==> src/rtl/tx_drain_pkg.sv <==
// rtl/tx_drain_pkg.sv - shared state type, framing constants and PID helper for tx_drain_ctrl
// TX_DRAIN_CRC16_EN adds the CRC_LO/CRC_HI states to state_t.
package tx_drain_pkg;

  localparam logic [7:0]  SYNC_BYTE  = 8'h80;
  localparam logic [15:0] CRC16_POLY = 16'h8005;
  localparam logic [15:0] CRC16_INIT = 16'hFFFF;

  typedef enum logic [2:0] {
    S_IDLE,
    S_SYNC,
    S_PID,
    S_DATA,
    S_EOP
`ifdef TX_DRAIN_CRC16_EN
    ,
    S_CRC_LO,
    S_CRC_HI
`endif
  } state_t;

  function automatic logic [7:0] pid_byte(input logic [3:0] pid);
    return {~pid, pid};
  endfunction

endpackage

==> src/rtl/tx_drain_ctrl_if.sv <==
// rtl/tx_drain_ctrl_if.sv - request, buffer-read and serializer signals of tx_drain_ctrl
// master is the controller side, slave is the surrounding buffer/serializer/requester.
interface tx_drain_ctrl_if #(
  parameter int LEN_W = 7
);
  logic             tx_start;
  logic [3:0]       tx_pid;
  logic [LEN_W-1:0] tx_len;
  logic             buf_empty;
  logic [7:0]       buf_rdata;
  logic             buf_r_enable;
  logic [7:0]       byte_out;
  logic             byte_valid;
  logic             byte_ack;
  logic             eop;
  logic             busy;
  logic             underrun;

  modport master (
    input  tx_start, tx_pid, tx_len, buf_empty, buf_rdata, byte_ack,
    output buf_r_enable, byte_out, byte_valid, eop, busy, underrun
  );

  modport slave (
    output tx_start, tx_pid, tx_len, buf_empty, buf_rdata, byte_ack,
    input  buf_r_enable, byte_out, byte_valid, eop, busy, underrun
  );
endinterface

==> src/rtl/tx_drain_ctrl_crc16.sv <==
// rtl/tx_drain_ctrl_crc16.sv - combinational CRC16 update for one byte, reflected, LSB first
// Built only when TX_DRAIN_CRC16_EN is defined.
`ifdef TX_DRAIN_CRC16_EN
module crc16_byte
  import tx_drain_pkg::*;
(
  input  logic [15:0] crc_i,
  input  logic [7:0]  data_i,
  output logic [15:0] crc_o
);
  logic [15:0] poly_rev;
  logic [15:0] crc;

  always_comb begin
    poly_rev = '0;
    for (int i = 0; i < 16; i++) begin
      poly_rev[i] = CRC16_POLY[15-i];
    end
    crc = crc_i ^ {8'h00, data_i};
    for (int b = 0; b < 8; b++) begin
      crc = crc[0] ? ((crc >> 1) ^ poly_rev) : (crc >> 1);
    end
    crc_o = crc;
  end
endmodule
`endif

==> src/rtl/tx_drain_ctrl.sv <==
// rtl/tx_drain_ctrl.sv - frames SYNC, PID, buffered payload and EOP for the byte serializer
// Define TX_DRAIN_CRC16_EN to append an inverted CRC16 (low byte first) after the payload.
module tx_drain_ctrl
  import tx_drain_pkg::*;
#(
  parameter int LEN_W            = 7,
  parameter int MAX_PKT          = 64,
  parameter int UNDERRUN_TIMEOUT = 16
) (
  input logic             clk,
  input logic             rst,
  tx_drain_ctrl_if.master bus
);
  localparam int                WAIT_W   = $clog2(UNDERRUN_TIMEOUT + 1);
  localparam logic [LEN_W-1:0]  MAX_LEN  = LEN_W'(MAX_PKT);
  localparam logic [WAIT_W-1:0] WAIT_MAX = WAIT_W'(UNDERRUN_TIMEOUT);
`ifdef TX_DRAIN_CRC16_EN
  localparam state_t AFTER_DATA = S_CRC_LO;
`else
  localparam state_t AFTER_DATA = S_EOP;
`endif

  state_t            state_q, state_d;
  logic [3:0]        pid_q, pid_d;
  logic [LEN_W-1:0]  len_q, len_d;
  logic [LEN_W-1:0]  cnt_q, cnt_d;
  logic [WAIT_W-1:0] wait_q, wait_d;
  logic              underrun_q, underrun_d;
  logic              byte_valid;
  logic [7:0]        byte_out;
  logic              pop;
  logic              eop;

`ifdef TX_DRAIN_CRC16_EN
  logic [15:0] crc_q, crc_d, crc_next;

  crc16_byte u_crc (
    .crc_i  (crc_q),
    .data_i (bus.buf_rdata),
    .crc_o  (crc_next)
  );
`endif

  always_comb begin
    state_d    = state_q;
    pid_d      = pid_q;
    len_d      = len_q;
    cnt_d      = cnt_q;
    wait_d     = '0;
    underrun_d = underrun_q;
    byte_valid = 1'b0;
    byte_out   = 8'h00;
    pop        = 1'b0;
    eop        = 1'b0;
`ifdef TX_DRAIN_CRC16_EN
    crc_d      = crc_q;
`endif
    case (state_q)
      S_IDLE: begin
        if (bus.tx_start) begin
          pid_d   = bus.tx_pid;
          len_d   = (bus.tx_len > MAX_LEN) ? MAX_LEN : bus.tx_len;
          cnt_d   = '0;
`ifdef TX_DRAIN_CRC16_EN
          crc_d   = CRC16_INIT;
`endif
          state_d = S_SYNC;
        end
      end
      S_SYNC: begin
        byte_valid = 1'b1;
        byte_out   = SYNC_BYTE;
        if (bus.byte_ack) state_d = S_PID;
      end
      S_PID: begin
        byte_valid = 1'b1;
        byte_out   = pid_byte(pid_q);
        if (bus.byte_ack) state_d = (len_q == '0) ? AFTER_DATA : S_DATA;
      end
      S_DATA: begin
        if (!bus.buf_empty) begin
          byte_valid = 1'b1;
          byte_out   = bus.buf_rdata;
          // Pop in the transfer cycle: the FWFT head advances exactly when the serializer takes it.
          if (bus.byte_ack) begin
            pop   = 1'b1;
            cnt_d = cnt_q + 1'b1;
`ifdef TX_DRAIN_CRC16_EN
            crc_d = crc_next;
`endif
            if (cnt_q == len_q - 1'b1) state_d = AFTER_DATA;
          end
        end else begin
          wait_d = wait_q + 1'b1;
          if (wait_d == WAIT_MAX) begin
            underrun_d = 1'b1;
            state_d    = S_EOP;
          end
        end
      end
`ifdef TX_DRAIN_CRC16_EN
      S_CRC_LO: begin
        byte_valid = 1'b1;
        byte_out   = ~crc_q[7:0];
        if (bus.byte_ack) state_d = S_CRC_HI;
      end
      S_CRC_HI: begin
        byte_valid = 1'b1;
        byte_out   = ~crc_q[15:8];
        if (bus.byte_ack) state_d = S_EOP;
      end
`endif
      S_EOP: begin
        eop     = 1'b1;
        state_d = S_IDLE;
      end
      default: state_d = S_IDLE;
    endcase
  end

  always_ff @(posedge clk) begin
    if (rst) begin
      state_q    <= S_IDLE;
      pid_q      <= '0;
      len_q      <= '0;
      cnt_q      <= '0;
      wait_q     <= '0;
      underrun_q <= 1'b0;
`ifdef TX_DRAIN_CRC16_EN
      crc_q      <= '0;
`endif
    end else begin
      state_q    <= state_d;
      pid_q      <= pid_d;
      len_q      <= len_d;
      cnt_q      <= cnt_d;
      wait_q     <= wait_d;
      underrun_q <= underrun_d;
`ifdef TX_DRAIN_CRC16_EN
      crc_q      <= crc_d;
`endif
    end
  end

  // The buffer would otherwise pop on the same edge that resets the framer.
  assign bus.buf_r_enable = pop && !rst;
  assign bus.byte_valid   = byte_valid;
  assign bus.byte_out     = byte_out;
  assign bus.eop          = eop;
  assign bus.busy         = (state_q != S_IDLE);
  assign bus.underrun     = underrun_q;

endmodule

==> src/flat_wrapper.sv <==
// flat-port wrapper written by rule: the top's interface ports become plain ports
module tx_drain_ctrl_flat import tx_drain_pkg::*;
#(
  parameter int LEN_W            = 7,
  parameter int MAX_PKT          = 64,
  parameter int UNDERRUN_TIMEOUT = 16
)
  (clk, rst, bus_tx_start, bus_tx_pid, bus_tx_len, bus_buf_empty, bus_buf_rdata, bus_byte_ack, bus_buf_r_enable, bus_byte_out, bus_byte_valid, bus_eop, bus_busy, bus_underrun);
  tx_drain_ctrl_if #(.LEN_W(LEN_W)) bus_i ();
  input logic clk;
  input logic rst;
  input wire logic [$bits(bus_i.tx_start)-1:0] bus_tx_start;
  input wire logic [$bits(bus_i.tx_pid)-1:0] bus_tx_pid;
  input wire logic [$bits(bus_i.tx_len)-1:0] bus_tx_len;
  input wire logic [$bits(bus_i.buf_empty)-1:0] bus_buf_empty;
  input wire logic [$bits(bus_i.buf_rdata)-1:0] bus_buf_rdata;
  input wire logic [$bits(bus_i.byte_ack)-1:0] bus_byte_ack;
  output wire logic [$bits(bus_i.buf_r_enable)-1:0] bus_buf_r_enable;
  output wire logic [$bits(bus_i.byte_out)-1:0] bus_byte_out;
  output wire logic [$bits(bus_i.byte_valid)-1:0] bus_byte_valid;
  output wire logic [$bits(bus_i.eop)-1:0] bus_eop;
  output wire logic [$bits(bus_i.busy)-1:0] bus_busy;
  output wire logic [$bits(bus_i.underrun)-1:0] bus_underrun;
  assign bus_i.tx_start = bus_tx_start;
  assign bus_i.tx_pid = bus_tx_pid;
  assign bus_i.tx_len = bus_tx_len;
  assign bus_i.buf_empty = bus_buf_empty;
  assign bus_i.buf_rdata = bus_buf_rdata;
  assign bus_i.byte_ack = bus_byte_ack;
  assign bus_buf_r_enable = bus_i.buf_r_enable;
  assign bus_byte_out = bus_i.byte_out;
  assign bus_byte_valid = bus_i.byte_valid;
  assign bus_eop = bus_i.eop;
  assign bus_busy = bus_i.busy;
  assign bus_underrun = bus_i.underrun;
  tx_drain_ctrl #(.LEN_W(LEN_W), .MAX_PKT(MAX_PKT), .UNDERRUN_TIMEOUT(UNDERRUN_TIMEOUT)) u_core (.clk(clk), .rst(rst), .bus(bus_i));
endmodule
==> config.mk <==
export PLATFORM = ihp-sg13g2
export DESIGN_NAME = tx_drain_ctrl_flat
export DESIGN_NICKNAME = d
export VERILOG_FILES = /design/src/rtl/tx_drain_pkg.sv /design/src/rtl/tx_drain_ctrl_if.sv /design/src/rtl/tx_drain_ctrl_crc16.sv /design/src/rtl/tx_drain_ctrl.sv /design/src/flat_wrapper.sv
export SDC_FILE = /design/constraint.sdc
export NUM_CORES = 1
export LEC_CHECK = 0
export ABC_AREA = 1
export BUFFER_PORTS_ARGS = -buffer_cell sg13g2_buf_2
export CAP_MARGIN = 10
export CORE_AREA = 17 17 116 119
export DETAILED_ROUTE_END_ITERATION = 10
export DIE_AREA = 0 0 133 136
export PLACE_DENSITY = 0.46
export SKIP_CTS_REPAIR_TIMING = 1
export SLEW_MARGIN = 30
export SYNTH_ARGS = -nofsm -noshare
export SYNTH_HDL_FRONTEND = slang
export SYNTH_SLANG_ARGS = --single-unit
==> constraint.sdc <==
create_clock -name clk -period 2.55 [get_ports clk]
set_clock_uncertainty 0.05 [all_clocks]
set_input_delay 0.1275 -clock clk [delete_from_list [all_inputs] [get_ports clk]]
set_output_delay 0.1275 -clock clk [all_outputs]
set_load 0.05 [all_outputs]
==> ihp-sg13g2_excerpts/config.mk <==
# From ihp-sg13g2/config.mk (excerpt)
# The design's config.mk overrides what is set with ?=.
export DONT_USE_CELLS += \
sg13g2_lgcp_1 \
sg13g2_sighold \
sg13g2_slgcp_1 \
sg13g2_dfrbp_2
export IO_PLACER_V ?= Metal2
export IO_PLACER_H ?= Metal3
export MIN_ROUTING_LAYER    ?= Metal2
export MAX_ROUTING_LAYER    ?= Metal5
==> ihp-sg13g2_excerpts/tech.lef <==
# From ihp-sg13g2/lef/sg13g2_tech.lef (excerpt)
LAYER Metal1
  TYPE ROUTING ;
  DIRECTION HORIZONTAL ;
  PITCH 0.42 ;
  WIDTH 0.16 ;
END Metal1
LAYER Metal2
  TYPE ROUTING ;
  DIRECTION VERTICAL ;
  PITCH 0.48 ;
  WIDTH 0.20 ;
END Metal2
LAYER Metal3
  TYPE ROUTING ;
  DIRECTION HORIZONTAL ;
  PITCH 0.42 ;
  WIDTH 0.20 ;
END Metal3
LAYER Metal4
  TYPE ROUTING ;
  DIRECTION VERTICAL ;
  PITCH 0.48 ;
  WIDTH 0.20 ;
END Metal4
LAYER Metal5
  TYPE ROUTING ;
  DIRECTION HORIZONTAL ;
  PITCH 0.42 ;
  WIDTH 0.20 ;
END Metal5
# From ihp-sg13g2/lef/sg13g2_stdcell.lef (excerpt)
SITE CoreSite
  CLASS CORE ;
  SIZE 0.48 BY 3.78 ;
END CoreSite
==> ihp-sg13g2_excerpts/setRC.tcl <==
# From ihp-sg13g2/setRC.tcl (excerpt)
# kohm/um and pF/um, for estimates until the routed wires are extracted.
set_layer_rc -layer Metal2 -resistance 2.53519E-03 -capacitance 1.69121E-04
set_layer_rc -layer Metal3 -resistance 1.54329E-03 -capacitance 1.82832E-04
set_layer_rc -layer Metal4 -resistance 6.31424E-04 -capacitance 1.66454E-04
set_layer_rc -layer Metal5 -resistance 6.84051E-04 -capacitance 8.57431E-05
set_wire_rc -signal -resistance 2.07259E-03 -capacitance 1.73072E-04
set_wire_rc -clock -resistance 2.48603E-03 -capacitance 1.44812E-04
==> ihp-sg13g2_excerpts/cells.lib <==
/* Excerpt of the cell library that the flow read, with its values unchanged. It holds, for a
   selection of cell families, the type with the most instances after synthesis of run 1. It also
   covers part of the worst setup path after layout of run 1. Delay tables are given for some arcs
   of that path, cut to the rows and columns near its slews and loads. Everything else is left out.
   */
/* ihp-sg13g2/lib/sg13g2_stdcell_typ_1p20V_25C.lib */
library (sg13g2_stdcell_typ_1p20V_25C) {
  delay_model : table_lookup;
  capacitive_load_unit (1,pf);
  leakage_power_unit : "1pW";
  time_unit : "1ns";
  voltage_unit : "1V";
  input_threshold_pct_fall : 50;
  input_threshold_pct_rise : 50;
  nom_temperature : 25;
  nom_voltage : 1.2;
  output_threshold_pct_fall : 50;
  output_threshold_pct_rise : 50;
  slew_lower_threshold_pct_fall : 20;
  slew_lower_threshold_pct_rise : 20;
  slew_upper_threshold_pct_fall : 80;
  slew_upper_threshold_pct_rise : 80;
  operating_conditions (sg13g2_stdcell_typ_1p20V_25C) {
    process : 1;
    temperature : 25;
    voltage : 1.2;
  }
  lu_table_template (TIMING_DELAY_7x7ds1) {
    variable_1 : input_net_transition;
    variable_2 : total_output_net_capacitance;
  }
  cell (sg13g2_a21oi_1) {
    area : 9.072;
    pin (Y) {
      direction : "output";
      function : "!((A1*A2)+B1)";
      timing () {
        related_pin : "A1";
        timing_sense : negative_unate;
        timing_type : combinational;
        cell_fall (TIMING_DELAY_7x7ds1) {
          index_1 ("0.0966, 0.174, 0.3294");
          index_2 ("0.001, 0.0234, 0.039");
          values ( \
            "0.0686326, 0.176287, 0.240891", \
            "0.0868663, 0.213236, 0.281434", \
            "0.112125, 0.271752, 0.351187" \
          );
        }
      }
    }
    pin (A1) {
      direction : "input";
      capacitance : 0.00301392;
      rise_capacitance : 0.00298592;
      fall_capacitance : 0.00304192;
    }
    pin (A2) {
      direction : "input";
      capacitance : 0.00304949;
      rise_capacitance : 0.00309582;
      fall_capacitance : 0.00300316;
    }
    pin (B1) {
      direction : "input";
      capacitance : 0.00287829;
      rise_capacitance : 0.0029488;
      fall_capacitance : 0.00280779;
    }
  }
  cell (sg13g2_buf_2) {
    area : 9.072;
    pin (X) {
      direction : "output";
      function : "A";
      timing () {
        related_pin : "A";
        timing_sense : positive_unate;
        timing_type : combinational;
        cell_rise (TIMING_DELAY_7x7ds1) {
          index_1 ("0.0186, 0.0966, 0.174");
          index_2 ("0.0468, 0.078");
          values ( \
            "0.126202, 0.169967", \
            "0.164723, 0.20844", \
            "0.190429, 0.234213" \
          );
        }
      }
    }
    pin (A) {
      direction : "input";
      capacitance : 0.00261926;
      rise_capacitance : 0.002663;
      fall_capacitance : 0.00257552;
    }
  }
  cell (sg13g2_dfrbpq_1) {
    area : 48.9888;
    cell_leakage_power : 510.516;
    pin (Q) {
      direction : "output";
      function : "IQ";
      timing () {
        related_pin : "CLK";
        timing_sense : non_unate;
        timing_type : rising_edge;
        cell_rise (TIMING_DELAY_7x7ds1) {
          index_1 ("0.0186, 0.0966");
          index_2 ("0.001, 0.0234");
          values ( \
            "0.156312, 0.221556", \
            "0.193883, 0.259702" \
          );
        }
      }
    }
    pin (CLK) {
      direction : "input";
      capacitance : 0.00276968;
      rise_capacitance : 0.00296935;
      fall_capacitance : 0.00253673;
    }
    pin (D) {
      direction : "input";
      capacitance : 0.00141962;
      rise_capacitance : 0.00140953;
      fall_capacitance : 0.00142972;
    }
    pin (RESET_B) {
      direction : "input";
      capacitance : 0.00508666;
      rise_capacitance : 0.00509659;
      fall_capacitance : 0.00507838;
    }
    ff (IQ,IQN) {
      clear : "RESET_B'";
      clocked_on : "CLK";
      next_state : "D";
    }
  }
  cell (sg13g2_inv_1) {
    area : 5.4432;
    cell_leakage_power : 63.0032;
    pin (Y) {
      direction : "output";
      function : "!(A)";
    }
    pin (A) {
      direction : "input";
      capacitance : 0.00286745;
      rise_capacitance : 0.0029192;
      fall_capacitance : 0.00281571;
    }
  }
  cell (sg13g2_inv_2) {
    area : 7.2576;
    pin (Y) {
      direction : "output";
      function : "!(A)";
      timing () {
        related_pin : "A";
        timing_sense : negative_unate;
        timing_type : combinational;
        cell_rise (TIMING_DELAY_7x7ds1) {
          index_1 ("0.0966, 0.174");
          index_2 ("0.001, 0.0468");
          values ( \
            "0.0336635, 0.126716", \
            "0.0413265, 0.160105" \
          );
        }
      }
    }
    pin (A) {
      direction : "input";
      capacitance : 0.00567488;
      rise_capacitance : 0.0057764;
      fall_capacitance : 0.00557335;
    }
  }
  cell (sg13g2_nand2_1) {
    area : 7.2576;
    cell_leakage_power : 81.2456;
    pin (Y) {
      direction : "output";
      function : "!(A*B)";
    }
    pin (A) {
      direction : "input";
      capacitance : 0.00288593;
      rise_capacitance : 0.00292764;
      fall_capacitance : 0.00284422;
    }
    pin (B) {
      direction : "input";
      capacitance : 0.00297812;
      rise_capacitance : 0.00309603;
      fall_capacitance : 0.0028602;
    }
  }
  cell (sg13g2_nand2b_1) {
    area : 9.072;
    pin (Y) {
      direction : "output";
      function : "!(!A_N*B)";
      timing () {
        related_pin : "B";
        timing_sense : negative_unate;
        timing_type : combinational;
        cell_fall (TIMING_DELAY_7x7ds1) {
          index_1 ("0.0186, 0.0966");
          index_2 ("0.001, 0.0234, 0.039");
          values ( \
            "0.0378554, 0.132506, 0.196462", \
            "0.0611691, 0.167966, 0.232847" \
          );
        }
      }
    }
    pin (A_N) {
      direction : "input";
      capacitance : 0.00224218;
      rise_capacitance : 0.0022721;
      fall_capacitance : 0.00221226;
    }
    pin (B) {
      direction : "input";
      capacitance : 0.00302537;
      rise_capacitance : 0.00314371;
      fall_capacitance : 0.00290704;
    }
  }
  cell (sg13g2_nor2_1) {
    area : 7.2576;
    cell_leakage_power : 82.9235;
    pin (Y) {
      direction : "output";
      function : "!(A+B)";
    }
    pin (A) {
      direction : "input";
      capacitance : 0.00304068;
      rise_capacitance : 0.00301218;
      fall_capacitance : 0.00306918;
    }
    pin (B) {
      direction : "input";
      capacitance : 0.00291906;
      rise_capacitance : 0.00299277;
      fall_capacitance : 0.00284534;
    }
  }
  cell (sg13g2_o21ai_1) {
    area : 9.072;
    cell_leakage_power : 126.64;
    pin (Y) {
      direction : "output";
      function : "!((A1+A2)*B1)";
    }
    pin (A1) {
      direction : "input";
      capacitance : 0.00337155;
      rise_capacitance : 0.00346418;
      fall_capacitance : 0.00327892;
    }
    pin (A2) {
      direction : "input";
      capacitance : 0.0033406;
      rise_capacitance : 0.00352754;
      fall_capacitance : 0.00315366;
    }
    pin (B1) {
      direction : "input";
      capacitance : 0.00320963;
      rise_capacitance : 0.00329962;
      fall_capacitance : 0.00311964;
    }
  }
}
Use of the excerpt's cells after synthesis of run 1
Cells by type: nand2_1 (count 40, total area 290.3 µm²); nor2_1 (count 31, total area 225.0 µm²); inv_1 (count 30, total area 163.3 µm²); dfrbpq_1 (count 27, total area 1322.7 µm²); o21ai_1 (count 16, total area 145.2 µm²); a21oi_1 (count 10, total area 90.7 µm²); inv_2 (count 3, total area 21.8 µm²); nand2b_1 (count 1, total area 9.1 µm²); types not in the excerpt (15) (count 54, total area 562.2 µm²); total (count 212, total area 2830.2 µm²).

Cell delays on the worst setup path of the routed design of run 1
Extracted parasitics: loads include the wires, and delays are computed at the effective capacitance, not at the whole load.

Path type: reg2out. Launch clock arrival: 0.2026 ns.

Arcs: dfrbpq_1 (arc CLK -> Q, edge in and out rise -> rise, input wire delay 0.0000 ns, input transition 0.0518 ns, fanout 3, load capacitance 0.0128 pF, arc delay 0.2067 ns); inv_1 (arc A -> Y, edge in and out rise -> fall, input wire delay 0.0001 ns, input transition 0.0607 ns, fanout 3, load capacitance 0.0110 pF, arc delay 0.0602 ns); nor2_1 (arc B -> Y, edge in and out fall -> rise, input wire delay 0.0001 ns, input transition 0.0469 ns, fanout 1, load capacitance 0.0034 pF, arc delay 0.0583 ns); inv_1 (arc A -> Y, edge in and out rise -> fall, input wire delay 0.0000 ns, input transition 0.0506 ns, fanout 3, load capacitance 0.0109 pF, arc delay 0.0557 ns); nor2_1 (arc B -> Y, edge in and out fall -> rise, input wire delay 0.0001 ns, input transition 0.0445 ns, fanout 2, load capacitance 0.0079 pF, arc delay 0.0850 ns); nand2b_1 (arc B -> Y, edge in and out rise -> fall, input wire delay 0.0000 ns, input transition 0.0839 ns, fanout 4, load capacitance 0.0224 pF, arc delay 0.1573 ns); inv_2 (arc A -> Y, edge in and out fall -> rise, input wire delay 0.0005 ns, input transition 0.1432 ns, fanout 2, load capacitance 0.0098 pF, arc delay 0.0592 ns); buf_1 (arc A -> X, edge in and out rise -> rise, input wire delay 0.0000 ns, input transition 0.0467 ns, fanout 8, load capacitance 0.0338 pF, arc delay 0.1561 ns); a21oi_1 (arc A1 -> Y, edge in and out rise -> fall, input wire delay 0.0003 ns, input transition 0.1431 ns, fanout 1, load capacitance 0.0039 pF, arc delay 0.0951 ns); o21ai_1 (arc B1 -> Y, edge in and out fall -> rise, input wire delay 0.0000 ns, input transition 0.0653 ns, fanout 1, load capacitance 0.0031 pF, arc delay 0.0489 ns); buf_2 (arc A -> X, edge in and out rise -> rise, input wire delay 0.0000 ns, input transition 0.0806 ns, fanout 1, load capacitance 0.0553 pF, arc delay 0.1682 ns).

Arrival: 1.3552 ns. Required time: 2.3725 ns. Slack: 1.0173 ns.

==> results.toml, run 1 <==
[critical_path]
max_stage_delay_ns = 0.21
critPathTopFamily = "buffers and inverters"
cp-end-kind = "output pin"
critPathMaxFanout = 8
cp_cell_sequence = "inv_1 > nor2_1 > inv_1 > nor2_1 > nand2b_1 > inv_2 > buf_1 > a21oi_1 > o21ai_1 > buf_2"
critPathKind = "reg -> out"
arrival_ns = 1.36
worstPathRequired_ns = 2.37
cp-start-kind = "flop"
crit_slowest_cell = "dfrbpq_1"
cp.buffers_inverters = 5

[clocking]
cts_max_level = 2
cts-root-buf = "buf_4"
cts_inserted_buffers = 5
clk_pin_slew_ns = 0.05
clock_latency_ns = 0.20
cts_sinks = 27
cts_tree = "done"
cts_buffer_depth = 2

[yosys]
avgSynthCellArea_um2 = 13.4
synthDistinctLibCells = 23
yosys-top-cells-area = "dfrbpq_1 47%, nand2_1 10%, nor2_1 7.9%"
yosysSeqAreaShare_pct = 46.7
yosys_warnings = 1
ys.flop_type = "dfrbpq_1"
syn_area_um2 = 2830
synth_top_cell_area_share_pct = 46.7
synth_top_area_cell = "dfrbpq_1"
synth_most_common_cell = "nand2_1"
ys_ff_latch = 27
synth_common_cells = "40 x nand2_1, 31 x nor2_1, 30 x inv_1"
synth_cells = 212

[sta]
post-route-period-util_pct = 60.1
tns_ns = 0
hold_violations = 0
setup_violations = 0
slew_violations = 0
rsz0062_at_grt = "false"
drv_fanout = 0
max_freq_mhz = 652
slew_headroom_pct = 88.9
tightest_slew_ns = 0.278
min_period_ns = 1.53

[cells_and_area]
drive_gt1_share_pct = 19.1
area_growth_pct = 21.7
n_antenna_cell = 0
final_core_util_pct = 35.6
nets = 308

[global_route]
grt_pass1_wl_um = 8570
grt_overflow = 0
antenna_found_initial = 0
grt_max_degree = 9
track_usage_pct = 4.31
grt_pass1_vias = 1445

[drt]
drt-total-wl_um = 5530
drt-wirelength-per-cell_um = 19.5
route.detailed.drc = 0
viasPerCell = 4.91
antenna_left = 0
dr.pass1.iters = 4
first_iter_violations = 80
vias = 1389

[floorplanning]
die_w_um = 133
core_region_area_um2 = 9670
start_util_pct = 29.3
die_h_um = 136
ios = 37
tap_cells = 0
num_rows = 26
die_area_um2 = 18100

[placed_design]
place_congestion = 0.454
port_buffers = 36
hpwlAfterDp_um = 4610

[power_and_ir_drop]
leakage_uw = 0.392
peakVddDrop_mv = 5.70
p_per_area_nw_per_um2 = 362

[outcome]
status = "finished, final reports clean"

[min_path]
worstHoldPathType = "in -> reg"

[run]
drv_cap = 0
==> cell type report <==
cell class	instances	area, um^2
Inverter	33	185
Clock inverter	1	5.44
Timing Repair Buffer	42	370
Sequential cell	27	1320
Tie cell	27	196
Multi-Input combinational cell	148	1290
Clock buffer	5	72.6
Fill cell	667	6230
==> cells by family after synthesis <==
group	after synthesis	share of synthesized area (%)
AO/OA/AOI/OAI	34	11.6
XOR/XNOR	4	2.05
buffers and inverters	36	7.31
flip-flops	27	46.7
other	1	0.256
AND/OR/NAND/NOR	110	32.1
==> metrics by stage <==
stage / total power, uW / cells / hold WS [ns] / setup WS (ns) / cell area [um^2]
global route: 1320 / 283 / 0.0518 / 0.868 / 3450
CTS: 1260 / 283 / 0.0530 / 0.995 / 3450
finish: 1250 / 283 / 0.0496 / 1.02 / 3450
global placement: 1090 / 277 / 0.214 / 1.07 / 3370
floorplan: 975 / 238 / 0.196 / 1.02 / 3020
detailed placement: 1090 / 277 / 0.211 / 1.12 / 3370
==> per-layer routing <==
| layer | part of all wire [%] | GRT usage (%) | wire, um |
|---|---|---|---|
| Metal5 | 0 | 0 | 0 |
| Metal4 | 0.42 | 0 | 23 |
| Metal3 | 40 | 6.45 | 2230 |
| Metal2 | 59 | 11.5 | 3280 |
==> cell usage in the layout, fill, tap and decap left out, types with 3 or more instances in the layout <==
cell / Yosys / final
buf_1: 3 / 6
nand3_1: 8 / 8
nand2_1: 40 / 40
inv_2: 3 / 3
inv_1: 30 / 31
nand2_2: 6 / 6
a22oi_1: 6 / 6
tiehi: 1 / 27
dfrbpq_1: 27 / 27
nor2_1: 31 / 31
a21oi_1: 10 / 10
buf_2: 0 / 36
nor3_1: 13 / 13
xnor2_1: 4 / 4
buf_4: 0 / 5
o21ai_1: 16 / 16
==> power by group <==
part / switching [uW] / internal [uW]
clock: 94.3 / 73.9
sequential: 20.7 / 637
combinational: 282 / 138
==> worst paths after layout <==
check                      end  slack [ns]         startpoint  cells past startpoint
max            bus_byte_out[7]        1.02  u_core.state_q[1]                     10
min          u_core.state_q[2]        0.05                rst                      2
max reg2reg  u_core.state_q[0]        1.11    u_core.len_q[1]                     12
min reg2reg   u_core.wait_q[0]        0.22   u_core.wait_q[0]                      1
==> registers in the layout, indices dropped and copies added (netlist names) <==
register,count
u_core.bus.underrun,1
u_core.cnt_q,7
u_core.len_q,7
u_core.pid_q,4
u_core.state_q,3
u_core.wait_q,5
(Power assumes the default switching activity.)
==> run 2: changes to the inputs <==
- PLACE_DENSITY: 0.46 -> 0.48
- clock period: 2.55 -> 1.4 ns (I/O delays scaled with it)
==> results.toml, run 2 (synthesis gave the netlist of run 1 again) <==
[outcome]
status = "finished, violations left"
violations = "hold timing"

[sta]
fin_hold_ws_ns = -0.00349
min_period_ns = 1.36
slew_violations = 0
drv_fanout = 0
setup_slack_ns = 0.0445
post-route-period-util_pct = 96.8
hold_violations = 1
rsz0062_at_grt = "true"
tightest_slew_ns = 0.265
setup_violations = 0
slew_headroom_pct = 89.4
max_freq_mhz = 738

[global_route]
grt_overflow = 0
grt_max_degree = 9
grt_pass1_vias = 1485
antenna_found_initial = 0
grt_pass1_wl_um = 8540
track_usage_pct = 4.25

[critical_path]
cp-end-kind = "flop"
r2r_slack_ns = 0.04
critPathKind = "reg -> reg"
arrival_ns = 1.38
critPathMaxFanout = 4
rr_endpoint = "u_core.state_q[1]"
worstPathRequired_ns = 1.43
reg2reg_from = "u_core.len_q[1]"
cp-start-kind = "flop"
ff2ff_path_depth = 12

[placed_design]
dp_cells = 283
port_buffers = 36
place_congestion = 0.472
pre_cts_ws_ns = 0.0511
hpwlAfterDp_um = 4520
place_area_um2 = 3430

[min_path]
worstHoldPathType = "in -> reg"
whs_endpoint = "u_core.state_q[2]"
min_delay_path_depth = 2
hold_start = "rst"

[clocking]
clk_pin_slew_ns = 0.05
clock_latency_ns = 0.20
cts_inserted_buffers = 5
cts_tree = "done"
cts_buffer_depth = 2
cts-root-buf = "buf_4"
cts_sinks = 27
cts_max_level = 2

[drt]
first_iter_violations = 63
drt-total-wl_um = 5410
dr.pass1.iters = 4
vias = 1443
viasPerCell = 4.96
route.detailed.drc = 0
drt-wirelength-per-cell_um = 18.6
antenna_left = 0

[cells_and_area]
final_area_um2 = 3570
fin_cells = 291
nets = 316
n_antenna_cell = 0
reg_top3 = "u_core.cnt_q: 7 flops, u_core.len_q: 7 flops, u_core.wait_q: 5 flops"
final_cell_mix = "40 x nand2_1, 32 x buf_2, 28 x inv_1, 27 x nor2_1, 27 x tiehi"
area_growth_pct = 26.0
drive_gt1_share_pct = 22.7
final_common_cell = "nand2_1"

[floorplanning]
die_h_um = 136
ios = 37
die_w_um = 133
tap_cells = 0
core_region_area_um2 = 9670
start_util_pct = 29.3
die_area_um2 = 18100
num_rows = 26

[power_and_ir_drop]
leakage_uw = 0.387
p_per_area_nw_per_um2 = 653
p_total_uw = 2330
peakVddDrop_mv = 9.40

[run]
drv_cap = 0
## run 2: cell types whose count changed in the layout (fill, tap and decap cells not counted), sizes merged
cell | previous run | this run
buf | 47 | 55
## run 2: cell type report
| class | count | area [um^2] |
|---|---|---|
| inverters | 33 | 194 |
| repair buffers | 50 | 457 |
| fillers | 662 | 6100 |
| multi-input cells | 148 | 1310 |
| flip-flops and latches | 27 | 1330 |
| clock buffers | 5 | 72.6 |
| tie cells | 27 | 196 |
| clock inverters | 1 | 5.44 |
## run 2: worst max-delay path by stage
stage,start,endpoint,cells after the start
4_1_cts,u_core.state_q[0],bus_byte_out[7],8
3_3_place_gp,u_core.state_q[0],u_core.state_q[1],8
5_1_grt,u_core.len_q[1],u_core.state_q[1],12
3_5_place_dp,u_core.len_q[1],u_core.state_q[1],12
6_report,u_core.len_q[1],u_core.state_q[1],12
2_1_floorplan,u_core.state_q[1],u_core.state_q[0],10
## run 2: power breakdown
group | switching (uW) | internal, uW
Combinational | 532 | 287
Sequential | 41.9 | 1160
Clock | 168 | 135
Total | 743 | 1590
## run 2: through the flow
step / utilization (%) / TNS [ns] / hold WS [ns]
floorplan: - / -0.261 / 0.143
global placement: 35.5 / 0 / 0.210
detailed placement: 35.5 / 0 / 0.208
CTS: 36.3 / -0.0326 / -0.00661
global route: 36.9 / -0.183 / 0.00341
finish: 36.9 / 0 / -0.00349
## run 2: layer usage
metal / routed length, um / vias up / global-route usage [%]
Metal3: 2490 / 6 / 7.27
Metal4: 23 / 0 / 0
Metal1: - / 830 / -
Metal5: 0 / - / 0
Metal2: 2890 / 607 / 10.1
## run 2: worst max-delay path: stages, from the launching register on
cell and delay (ns):
dfrbpq_2 0.20, nor2_2 0.09, nand3_1 0.19, nor2_2 0.10, nand3b_1 0.16, nand2_2 0.06
nand2_2 0.05, nand2_2 0.04, nand2_2 0.06, nand2_2 0.05, nand2_2 0.06, nand2_1 0.05
nor2b_2 0.09
==> run 3: changes to the inputs <==
- CORE_AREA: 17 17 116 119 -> 17 17 115 118
- DIE_AREA: 0 0 133 136 -> 0 0 132 135
- SYNTH_HIERARCHICAL: not set -> 1
==> results.toml, run 3 <==
[global_route]
track_usage_pct = 4.23
grt_max_degree = 9
grt_overflow = 0
antenna_found_initial = 0
grt_pass1_wl_um = 8270
grt_pass1_vias = 1445

[sta]
min_period_ns = 1.36
slew_headroom_pct = 90.3
tightest_slew_ns = 0.244
post-route-period-util_pct = 97.1
fin_hold_ws_ns = 0.0115
setup_violations = 0
tns_ns = 0
slew_violations = 0
max_freq_mhz = 735
hold_violations = 0
rsz0062_at_grt = "true"
drv_fanout = 0

[floorplanning]
core_region_area_um2 = 9580
die_h_um = 135
die_area_um2 = 17800
tap_cells = 0
start_util_pct = 29.3
num_rows = 26
ios = 37
die_w_um = 132

[clocking]
cts_buffer_depth = 2
cts_tree = "done"
cts_inserted_buffers = 5
cts_sinks = 27
clock_latency_ns = 0.20
clk_pin_slew_ns = 0.05
cts-root-buf = "buf_4"
cts_max_level = 2

[placed_design]
dp_cells = 280
port_buffers = 36
place_congestion = 0.499
hpwlAfterDp_um = 4320

[power_and_ir_drop]
p_per_area_nw_per_um2 = 643
peakVddDrop_mv = 6.03
leakage_uw = 0.378

[cells_and_area]
nets = 325
multi_input_area_um2 = 1310
seqCellArea_um2 = 1330
fillers = 647
final_cell_mix = "37 x buf_2, 36 x nand2_1, 29 x inv_1, 27 x tiehi, 25 x buf_1"
final_common_cell = "buf_2"
drive_gt1_share_pct = 26.0
fin_cells = 300
area_growth_pct = 30.9
reg_top3 = "u_core/cnt_q: 7 flops, u_core/len_q: 7 flops, u_core/wait_q: 5 flops"
n_antenna_cell = 0
final_core_util_pct = 38.3

[min_path]
worstHoldPathType = "in -> reg"

[drt]
dr.pass1.iters = 4
vias = 1408
drt-total-wl_um = 5320
first_iter_violations = 62
viasPerCell = 4.69
antenna_left = 0
drt-wirelength-per-cell_um = 17.7
route.detailed.drc = 0

[yosys]
synth_common_cells = "44 x nand2_1, 29 x inv_1, 27 x dfrbpq_1"
synth_top_cell_area_share_pct = 47.2
synthXorXnorAreaFrac_pct = 2.59
avgSynthCellArea_um2 = 13.6
synth_most_common_cell = "nand2_1"
yosys-top-cells-area = "dfrbpq_1 47%, nand2_1 11%, nor2_1 6.2%"
syn_area_um2 = 2800
synth-compound-area-share_pct = 10.6
synth_top_area_cell = "dfrbpq_1"
ys_ff_latch = 27
synth_comb_area_leader = "simple AND/OR/NAND/NOR gates"
synth_cells = 206
synthSimpleGateAreaFrac_pct = 32.2
yosys-mux-area-fraction_pct = 0
yosysSeqAreaShare_pct = 47.2
yosys_warnings = 4
synthDistinctLibCells = 23
ys.flop_type = "dfrbpq_1"

[critical_path]
worstPathRequired_ns = 1.41
cp_cell_sequence = "nor2_2 > nand3_1 > nor2_2 > nand3_1 > nand2_2 > xnor2_1 > nand2_2 > nand2_2 > nand2_2 > nor3_1"
crit_top_cell = "nand2_2"
crit_slowest_cell = "dfrbpq_2"
critPathKind = "reg -> reg"
cp-start-kind = "flop"
arrival_ns = 1.37
critPathMaxFanout = 4
cp-end-kind = "flop"
max_stage_delay_ns = 0.19

[outcome]
status = "finished, final reports clean"

[run]
drv_cap = 0
## run 3: cell types whose count changed in the layout (fill, tap and decap cells not counted), sizes merged, moves of 2 or more
| cell | before | now |
|---|---|---|
| and3 | 2 | 0 |
| buf | 55 | 69 |
| inv | 34 | 32 |
| nand2 | 46 | 48 |
| nand3b | 2 | 0 |
| nor2 | 33 | 31 |
| nor3 | 13 | 15 |
## run 3: logic make-up after synthesis
family | count (synthesis)
buffers and inverters | 34
other | 1
AND/OR/NAND/NOR | 108
flip-flops | 27
AO/OA/AOI/OAI | 31
XOR/XNOR | 5
## run 3: layout make-up
type,instances,share of cell area [%]
sequential,27,36.3
multi-input combinational,144,35.8
timing repair buffer,65,15.6
tie,27,5.34
inverter,31,4.85
clock buffer,5,1.98
clock inverter,1,0.148
## run 3: final timing paths
check | from | end | slack, ns | depth (start not counted)
setup / recovery | u_core/len_q[1] | u_core/state_q[2] | 0.04 | 10
hold reg to reg | u_core/wait_q[0] | u_core/wait_q[0] | 0.22 | 1
setup reg to reg | u_core/len_q[1] | u_core/state_q[2] | 0.04 | 10
hold / removal | bus_tx_len[2] | u_core/len_q[2] | 0.01 | 3
## run 3: metal layers
metal   wire length [um]  global-route usage (%)
Metal2              3130                    10.8
Metal3              2170                    6.69
Metal5                 0                       0
Metal4                20                       0
## run 3: critical path: cells and delay by family, from the launching register on
| family | cells | cell delay [ns] |
|---|---|---|
| xor+xnor | 1 | 0.10 |
| flops | 1 | 0.19 |
| simple gates | 9 | 0.88 |
## run 3: power breakdown
group / switching [uW] / internal, uW / total [uW]
Sequential: 38.6 / 1170 / 1210
Combinational: 544 / 310 / 854
Clock: 163 / 134 / 298
## run 3: per-stage QoR
stage	area [um^2]	total power (uW)	setup slack (ns)
finish	3670	2360	0.0400
global route	3670	2500	-0.0722
CTS	3490	2290	-0.104
detailed placement	3410	1990	0.0608
global placement	3410	1990	0.0682
floorplan	3000	1770	-0.129
